`config.mk`:
```
export PLATFORM = ihp-sg13g2
export DESIGN_NAME = reg_writeback_unit
export DESIGN_NICKNAME = d
export VERILOG_FILES = /design/src/rtl/reg_writeback_unit.sv
export SDC_FILE = /design/constraint.sdc
export NUM_CORES = 1
export LEC_CHECK = 0
export ABC_AREA = 1
export BUFFER_PORTS_ARGS = -buffer_cell sg13g2_buf_1
export CAP_MARGIN = 10
export CORE_MARGIN = 20
export CORE_UTILIZATION = 60
export CTS_CLUSTER_DIAMETER = 50
export DETAILED_ROUTE_END_ITERATION = 12
export PLACE_DENSITY = 0.83
export SLEW_MARGIN = 10
export SYNTH_ARGS = -nofsm -noshare
export SYNTH_HDL_FRONTEND = slang
export SYNTH_SLANG_ARGS = --single-unit
```
`constraint.sdc`:
```
create_clock -name clk_i -period 2 [get_ports clk_i]
set_input_delay 0.4 -clock clk_i [delete_from_list [all_inputs] [get_ports clk_i]]
set_output_delay 0.4 -clock clk_i [all_outputs]
set_load 0.02 [all_outputs]
```
`src/rtl/reg_writeback_unit.sv`:
```
// Register-file write-port merger: ALU results and FIFO-buffered load results share one
// registered write port; a pending-load scoreboard flags RAW hazards. Optional WB_BYPASS_EN.
module reg_writeback_unit #(
  parameter int unsigned DEPTH  = 4,
  parameter int unsigned DATA_W = 32,
  parameter int unsigned ADDR_W = 5
) (
  input  logic              clk_i,
  input  logic              reset_i,
  input  logic              alu_valid_i,
  output logic              alu_ready_o,
  input  logic [ADDR_W-1:0] alu_rd_i,
  input  logic [DATA_W-1:0] alu_data_i,
  input  logic              ld_valid_i,
  output logic              ld_ready_o,
  input  logic [ADDR_W-1:0] ld_rd_i,
  input  logic [DATA_W-1:0] ld_data_i,
  input  logic              ld_issue_valid_i,
  input  logic [ADDR_W-1:0] ld_issue_rd_i,
  input  logic [ADDR_W-1:0] rs1_addr_i,
  input  logic [ADDR_W-1:0] rs2_addr_i,
  output logic              rs1_busy_o,
  output logic              rs2_busy_o,
  output logic              reg_write_enable_o,
  output logic [ADDR_W-1:0] write_address_o,
  output logic [DATA_W-1:0] write_data_o,
  output logic              fwd1_valid_o,
  output logic              fwd2_valid_o,
  output logic [DATA_W-1:0] fwd1_data_o,
  output logic [DATA_W-1:0] fwd2_data_o
);

  localparam int unsigned PtrW    = (DEPTH > 1) ? $clog2(DEPTH) : 1;
  localparam int unsigned CntW    = PtrW + 1;
  localparam int unsigned NumRegs = 1 << ADDR_W;

  logic [ADDR_W-1:0] rd_mem_q   [DEPTH];
  logic [DATA_W-1:0] data_mem_q [DEPTH];
  logic [PtrW-1:0]   wr_ptr_q, wr_ptr_d, rd_ptr_q, rd_ptr_d;
  logic [CntW-1:0]   count_q, count_d;

  logic              we_q, we_d;
  logic              wb_load_q, wb_load_d;
  logic [ADDR_W-1:0] waddr_q, waddr_d;
  logic [DATA_W-1:0] wdata_q, wdata_d;
  logic [NumRegs-1:0] busy_q, busy_d;

  logic full, empty, push, pop, alu_sel;
  logic              sel_valid, sel_load;
  logic [ADDR_W-1:0] sel_rd;
  logic [DATA_W-1:0] sel_data;

  assign full  = (count_q == CntW'(DEPTH));
  assign empty = (count_q == '0);

  assign ld_ready_o  = !full;
  assign alu_ready_o = !full;
  assign push        = ld_valid_i && !full;
  // A full FIFO takes priority so loads cannot starve behind continuous ALU traffic.
  assign alu_sel     = !full && alu_valid_i;
  assign pop         = full || (!alu_valid_i && !empty);

  always_comb begin
    sel_valid = alu_sel || pop;
    sel_load  = pop;
    sel_rd    = pop ? rd_mem_q[rd_ptr_q]   : alu_rd_i;
    sel_data  = pop ? data_mem_q[rd_ptr_q] : alu_data_i;
  end

  always_comb begin
    wr_ptr_d = push ? wr_ptr_q + PtrW'(1) : wr_ptr_q;
    rd_ptr_d = pop  ? rd_ptr_q + PtrW'(1) : rd_ptr_q;
    count_d  = count_q;
    if (push && !pop) begin
      count_d = count_q + CntW'(1);
    end else if (pop && !push) begin
      count_d = count_q - CntW'(1);
    end
  end

  // Address/data hold when no real write is produced (including rd=0 slots).
  always_comb begin
    we_d      = sel_valid && (sel_rd != '0);
    wb_load_d = sel_load;
    waddr_d   = we_d ? sel_rd   : waddr_q;
    wdata_d   = we_d ? sel_data : wdata_q;
  end

  // Clear on a load-sourced write first so a same-cycle issue to that rd wins.
  always_comb begin
    busy_d = busy_q;
    if (we_q && wb_load_q) begin
      busy_d[waddr_q] = 1'b0;
    end
    if (ld_issue_valid_i && (ld_issue_rd_i != '0)) begin
      busy_d[ld_issue_rd_i] = 1'b1;
    end
    busy_d[0] = 1'b0;
  end

  always_ff @(posedge clk_i) begin
    if (push) begin
      rd_mem_q[wr_ptr_q]   <= ld_rd_i;
      data_mem_q[wr_ptr_q] <= ld_data_i;
    end
  end

  always_ff @(posedge clk_i) begin
    if (reset_i) begin
      wr_ptr_q  <= '0;
      rd_ptr_q  <= '0;
      count_q   <= '0;
      we_q      <= 1'b0;
      wb_load_q <= 1'b0;
      waddr_q   <= '0;
      wdata_q   <= '0;
      busy_q    <= '0;
    end else begin
      wr_ptr_q  <= wr_ptr_d;
      rd_ptr_q  <= rd_ptr_d;
      count_q   <= count_d;
      we_q      <= we_d;
      wb_load_q <= wb_load_d;
      waddr_q   <= waddr_d;
      wdata_q   <= wdata_d;
      busy_q    <= busy_d;
    end
  end

  assign reg_write_enable_o = we_q;
  assign write_address_o    = waddr_q;
  assign write_data_o       = wdata_q;

`ifdef WB_BYPASS_EN
  assign fwd1_valid_o = we_q && (waddr_q == rs1_addr_i) && (rs1_addr_i != '0);
  assign fwd2_valid_o = we_q && (waddr_q == rs2_addr_i) && (rs2_addr_i != '0);
  assign fwd1_data_o  = wdata_q;
  assign fwd2_data_o  = wdata_q;
  assign rs1_busy_o   = busy_q[rs1_addr_i] && !fwd1_valid_o;
  assign rs2_busy_o   = busy_q[rs2_addr_i] && !fwd2_valid_o;
`else
  assign fwd1_valid_o = 1'b0;
  assign fwd2_valid_o = 1'b0;
  assign fwd1_data_o  = '0;
  assign fwd2_data_o  = '0;
  assign rs1_busy_o   = busy_q[rs1_addr_i];
  assign rs2_busy_o   = busy_q[rs2_addr_i];
`endif

endmodule
```
==> impl_metrics.env, run 1 <==
export IMPL_ys_ff_latch=227
export IMPL_critPathLaunch="rs1_addr_i[2]"
export IMPL_maxCapViolations=0
export IMPL_ios=202
export IMPL_drcViolationCount=0
export IMPL_synthTopCellsByArea="dfrbpq_1 (52%), o21ai_1 (10%), nand2_1 (10%)"
export IMPL_slowest_stage="buf_1"
export IMPL_tritoncts="done"
export IMPL_routed_wl_um=47980
export IMPL_drt_iter0_drc=804
export IMPL_grt_max_degree=9
export IMPL_syn_area_um2=21350
export IMPL_die_height_um=228.7
export IMPL_rsz0062_at_grt="false"
export IMPL_worstPathMaxFanout=8
export IMPL_drt_pass1_iterations=5
export IMPL_power_density_nw_per_um2=635.6
export IMPL_wl_metal4_um=2598
export IMPL_setup_slack_ns=0.1415
export IMPL_wl_metal3_um=20350
export IMPL_yosysSeqAreaShare_pct=52.08
export IMPL_syn2layout_area_growth_pct=23.19
export IMPL_hpwl_um=37060
export IMPL_avgRoutedWirePerCell_um=24.92
export IMPL_antenna_found_initial=0
export IMPL_vias=10921
export IMPL_status="completed"
export IMPL_fmax_mhz=538.1
export IMPL_yosysTopAreaCellShare_pct=52.08
export IMPL_coreArea_um2=34850
export IMPL_cts_setup_buffers=0
export IMPL_grt_pass1_vias=10743
export IMPL_initial_core_util_pct=61.27
export IMPL_hold_depth=2
export IMPL_cp_start_kind="primary input"
export IMPL_wirelength_metal2_um=25000
export IMPL_finalSetupViolations=0
export IMPL_die_x_um=228.7
export IMPL_fin_nets=1999
export IMPL_tightest_slew_ns=0.5843
export IMPL_final_common_cell="nand2_1"
export IMPL_fin_skew_ns=0.009272
export IMPL_layout_common_cells="nand2_1 (294), buf_1 (264), o21ai_1 (241)"
export IMPL_min_period_ns=1.858
export IMPL_taps=0
export IMPL_irDropWorstVdd_v=0.01921
export IMPL_hp_start="data_mem_q[1][7]"
export IMPL_grt_usage_pct=11.94
export IMPL_numPortBuffers=135
export IMPL_row_count=49
export IMPL_max_stage_delay_ns=0.18
export IMPL_route_antenna_remaining_nets=0
export IMPL_worstSkewPairLatency_ns=0.30
export IMPL_critPathArrivalTime_ns=1.46
export IMPL_yosysUniqueCellTypes=29
export IMPL_crit_required_ns=1.60
export IMPL_yosysTopAreaCell="dfrbpq_1"
export IMPL_worst_slew_margin_rel_pct=76.70
export IMPL_n_antenna_cell=0
export IMPL_path_common_cell="buf_1"
export IMPL_drv_slew=0
export IMPL_post_route_period_util_pct=92.92
export IMPL_post_route_cell_area_um2=26310
export IMPL_syn_inst=1459
export IMPL_path_cells="buf_1 > buf_1 > buf_1 > nor2_1 > a21oi_1 > a21oi_1 > nand2_1 > nand3_1 > o21ai_1 > nand2_1 > o21ai_1 > buf_1"
export IMPL_drive_above_1_share_pct=6.078
export IMPL_drv_fanout=0
export IMPL_dieArea_um2=52280
export IMPL_cts_num_sinks=227
export IMPL_hp_class="reg2reg"
export IMPL_grt_ovfl_total=0
export IMPL_path_class="in2out"
export IMPL_setup_tns_ns=0
export IMPL_viasPerCell=5.673
export IMPL_cts_hold_fix_buffers=0
export IMPL_leakagePower_uw=0.6972
export IMPL_routabilityCongestion=0.6077
export IMPL_hold_viol_final=0
export IMPL_yosysWarnings=1
export IMPL_cts_buffer_depth=3
export IMPL_htreeDepth=3
export IMPL_rr_worst_depth=13
export IMPL_cts_buffers=44
export IMPL_end_kind="primary output"
export IMPL_dp_slack_ns=0.1603
export IMPL_cts_root_buf="buf_8"
export IMPL_clkTransAtPathRegs_ns=0.02
export IMPL_postPlaceCellArea_um2=24100
export IMPL_fin_total_pwr_uw=16720
export IMPL_grt_pass1_wl_um=73810
export IMPL_syn_avg_cell_area_um2=14.64
==> synthesized netlist by cell type (all sizes together) <==
cell type / n
nand2: 299
nor3: 13
tiehi: 1
tielo: 1
and2: 1
a21oi: 158
o21ai: 241
buf: 171
nor2b: 7
and3: 2
dfrbpq: 227
nand3: 81
nor2: 90
xor2: 1
nand2b: 12
a21o: 2
inv: 110
a22oi: 33
nand3b: 2
nand4: 7
==> critical path: cells and delay by family <==
family,cells,cell delay (ns)
compound gates,4,0.26
simple gates,4,0.24
buf+inv,4,0.56
==> cell families (layout without fill, tap and decap cells) <==
family / Yosys count / in the layout / share of synthesized area, %
AOI/OAI and AO/OA: 434 / 434 / 18.75
xor gates and xnor gates: 1 / 1 / 0.06798
buffers and inverters: 281 / 456 / 9.764
DFF: 227 / 227 / 52.08
other: 2 / 293 / 0.06798
and+or+nand+nor: 514 / 514 / 19.27
==> path summary, 6_finish.rpt <==
| kind | endpoint | slack, ns |
|---|---|---|
| worst max-delay path | rs1_busy_o | 0.14 |
| worst min-delay path | data_mem_q[1][7] | 0.29 |
| worst max register to register | write_data_o[29] | 0.22 |
| worst min register to register | data_mem_q[1][7] | 0.29 |
==> sequential cells by signal, summed over array words and instances, names as in the netlist, named ones only <==
name,flops
data_mem_q,128
count_q,3
rd_mem_q,20
wb_load_q,1
wr_ptr_q,2
write_address_o,5
busy_q,31
reg_write_enable_o,1
write_data_o,32
rd_ptr_q,2
==> cell type report <==
| cell class | instances | area (um2) |
|---|---|---|
| Sequential cell | 227 | 11120 |
| Fill cell | 1542 | 8546 |
| Multi-Input combinational cell | 949 | 8134 |
| Tie cell | 293 | 2126 |
| Timing Repair Buffer | 280 | 2097 |
| Clock buffer | 51 | 2096 |
| Inverter | 110 | 627.8 |
| Clock inverter | 15 | 103.4 |
==> stage by stage <==
| step | hold WS [ns] | instances | utilization, % |
|---|---|---|---|
| 2_1_floorplan | 0.2657 | 1750 | - |
| 3_3_place_gp | 0.2747 | 1857 | 69.12 |
| 3_5_place_dp | 0.2788 | 1859 | 69.16 |
| 4_1_cts | 0.2887 | 1925 | 75.47 |
| 5_1_grt | 0.3015 | 1925 | 75.48 |
| 6_report | 0.2862 | 1925 | 75.48 |
==> routing by layer <==
layer	share of wire, %	track usage (%)	vias up
Metal5	0.050	0	-
Metal4	5.4	0.4643	4
Metal3	42	17.78	440
Metal1	-	-	5569
Metal2	52	31.03	4908
==> power breakdown <==
| part | total (uW) | switching, uW | internal (uW) |
|---|---|---|---|
| Clock | 4900 | 1540 | 3360 |
| Combinational | 3050 | 1990 | 1060 |
| Sequential | 8770 | 589 | 8180 |
| Total | 16700 | 4120 | 12600 |
==> repair_timing <==
item	4_1_cts	5_1_grt
endpoints found under the hold margin	0	0
gates resized for setup	0	1
setup endpoints to repair	0	1
(Power assumes the default switching activity.)
==> inputs of run 2 (changes only) <==
--- a/config.mk
+++ b/config.mk
@@ -5,7 +5,6 @@
 export SDC_FILE = /design/constraint.sdc
 export NUM_CORES = 1
 export LEC_CHECK = 0
-export ABC_AREA = 1
 export BUFFER_PORTS_ARGS = -buffer_cell sg13g2_buf_1
 export CAP_MARGIN = 10
 export CORE_MARGIN = 20
==> run 2 against run 1 <==
Net effect:
- critical endpoint is now rs2_busy_o
- sequential power fell by 12%
- synthesized area down 2.2%
- wire length down 21%
- combinational power fell by 28%
==> impl_metrics.env, run 2 <==
export IMPL_cp_start_kind="primary input"
export IMPL_syn_inst=954
export IMPL_rr_worst_depth=6
export IMPL_dp_cells=1330
export IMPL_critPathArrivalTime_ns=1.42
export IMPL_maxCapViolations=0
export IMPL_grt_pass1_wl_um=57390
export IMPL_yosysTopAreaCell="dfrbpq_1"
export IMPL_path_class="in2out"
export IMPL_grt_usage_pct=9.547
export IMPL_r2r_setup_slack_ns=0.18
export IMPL_cts_root_buf="buf_8"
export IMPL_yosys_most_used_dff="dfrbpq_1"
export IMPL_cts_resized=0
export IMPL_yosysWarnings=1
export IMPL_worstSkewPairLatency_ns=0.30
export IMPL_viasPerCell=5.372
export IMPL_ios=202
export IMPL_crit_path_end="rs2_busy_o"
export IMPL_routabilityCongestion=0.5291
export IMPL_hp_class="reg2reg"
export IMPL_vias=7510
export IMPL_dp_slack_ns=0.1162
export IMPL_cts_hold_fix_buffers=0
export IMPL_fin_nets=1469
export IMPL_drt_pass1_iterations=4
export IMPL_hold_depth=1
export IMPL_wl_metal3_um=16270
export IMPL_antenna_found_initial=0
export IMPL_htreeDepth=3
export IMPL_setup_tns_ns=0
export IMPL_regMostFlops="data_mem_q"
export IMPL_syn_avg_cell_area_um2=21.89
export IMPL_avgRoutedWirePerCell_um=27.07
export IMPL_worstPathMaxFanout=7
export IMPL_fin_skew_ns=0.01166
export IMPL_wl_metal4_um=626
export IMPL_coreArea_um2=33790
export IMPL_finalNonFillerCells=1398
export IMPL_synth_most_common_cell="dfrbpq_1"
export IMPL_irDropWorstVdd_v=0.009116
export IMPL_setup_slack_ns=0.1796
export IMPL_cts_setup_buffers=0
export IMPL_syn_area_um2=20880
export IMPL_end_kind="primary output"
export IMPL_synthTopCellsByCount="dfrbpq_1 (227), mux2_1 (189), buf_1 (103)"
export IMPL_syn2layout_area_growth_pct=22.64
export IMPL_crit_required_ns=1.60
export IMPL_die_x_um=226.6
export IMPL_row_count=48
export IMPL_fmax_mhz=549.3
export IMPL_n_antenna_cell=0
export IMPL_yosysSeqAreaShare_pct=53.26
export IMPL_min_period_ns=1.820
export IMPL_hpwl_um=29560
export IMPL_yosysUniqueCellTypes=35
export IMPL_tritoncts="done"
export IMPL_die_height_um=226.6
export IMPL_cts_num_sinks=227
export IMPL_dieArea_um2=51320
export IMPL_critPathLaunch="rs2_addr_i[1]"
export IMPL_r2r_end="write_data_o[30]"
export IMPL_slowest_stage="mux4_1"
export IMPL_tightest_slew_ns=0.5038
export IMPL_rsz0062_at_grt="false"
export IMPL_drv_slew=0
export IMPL_largest_register_ffs=128
export IMPL_power_density_nw_per_um2=581.1
export IMPL_grt_max_degree=9
export IMPL_grt_ovfl_total=0
export IMPL_post_route_period_util_pct=91.02
export IMPL_status="completed"
export IMPL_drcViolationCount=0
export IMPL_finalSetupViolations=0
export IMPL_layout_common_cells="dfrbpq_1 (227), tiehi (227), buf_1 (209)"
export IMPL_max_stage_delay_ns=0.33
export IMPL_clkTransAtPathRegs_ns=0.02
export IMPL_initial_core_util_pct=61.79
export IMPL_numPortBuffers=135
export IMPL_leakagePower_uw=0.6896
export IMPL_routed_wl_um=37840
export IMPL_synthTopCellsByArea="dfrbpq_1 (53%), mux2_1 (16%), mux4_1 (9.9%)"
export IMPL_cts_buffer_depth=3
export IMPL_worst_slew_margin_rel_pct=79.91
export IMPL_route_antenna_remaining_nets=0
export IMPL_drt_iter0_drc=350
export IMPL_drv_fanout=0
export IMPL_ys_ff_latch=227
export IMPL_path_cells="buf_1 > mux4_1 > mux4_1 > mux2_1 > buf_1"
export IMPL_taps=0
export IMPL_cts_buffers=43
export IMPL_grt_pass1_vias=8035
export IMPL_wirelength_metal2_um=20920
export IMPL_hold_viol_final=0
export IMPL_drive_above_1_share_pct=5.579
export IMPL_yosysTopAreaCellShare_pct=53.26
==> run 2: cell count changes after synthesis, sizes merged, moves of 5 or more <==
| cell | change |
|---|---|
| a21oi | -107 |
| a22oi | -10 |
| and2 | +5 |
| buf | -35 |
| inv | -101 |
| mux2 | +190 |
| mux4 | +54 |
| nand2 | -198 |
| nand2b | +5 |
| nand3 | -75 |
| nand4 | -5 |
| nor2 | -41 |
| nor2b | +32 |
| o21ai | -223 |
==> run 2: worst min path at each step <==
stage	startpoint	endpoint	slack [ns]
after global routing	ld_rd_i[3]	rd_mem_q[2][3]	0.30
after floorplan	busy_q[28]	busy_q[28]	0.29
after CTS	ld_rd_i[3]	rd_mem_q[0][3]	0.31
final	data_mem_q[0][7]	data_mem_q[0][7]	0.31
after detailed placement	data_mem_q[0][8]	data_mem_q[0][8]	0.31
after global placement	data_mem_q[0][14]	data_mem_q[0][14]	0.31
==> run 2: where the power goes <==
group          total (uW)  internal, uW  switching, uW
combinational        2200          1210            989
sequential           7750          7390            361
clock                4930          3400           1530
==> run 2: worst max-delay path: cells and delay by family <==
kind | cells | cell delay (ns)
buf+inv | 2 | 0.38
mux | 3 | 0.64
==> run 2: routing by layer <==
| layer | vias up | part of all wire, % | track usage [%] |
|---|---|---|---|
| Metal1 | 4105 | - | - |
| Metal2 | 3308 | 55 | 23.98 |
| Metal3 | 94 | 43 | 15.03 |
| Metal4 | 3 | 1.7 | 0.1799 |
| Metal5 | - | 0.063 | 0 |
==> run 2: cell type report <==
type	instances	area (um2)
clock buffer	52	2119
clock inverter	16	112.5
fill	1378	8183
inverter	9	48.99
multi-input combinational	580	8404
sequential	227	11120
tie	293	2126
timing repair buffer	221	1677
==> run 2: through the flow <==
step	util [%]	power (uW)	hold slack, ns	cell area [um2]
2_1_floorplan	-	9506	0.2916	22990
3_3_place_gp	69.18	9918	0.3080	23380
3_5_place_dp	69.18	9988	0.3096	23380
4_1_cts	75.78	14920	0.3069	25610
5_1_grt	75.78	15340	0.3048	25610
6_report	75.78	14880	0.3146	25610
==> run 2: kinds of logic (layout without fill, tap and decap cells) <==
family	count (synthesis)	in the layout	share of synthesized area (%)
buf+inv	145	298	6.422
xor+xnor	4	4	0.2781
compound gates	95	95	4.410
simple gates	237	237	9.185
mux	244	244	26.37
flops	227	227	53.26
other cells	2	293	0.06952
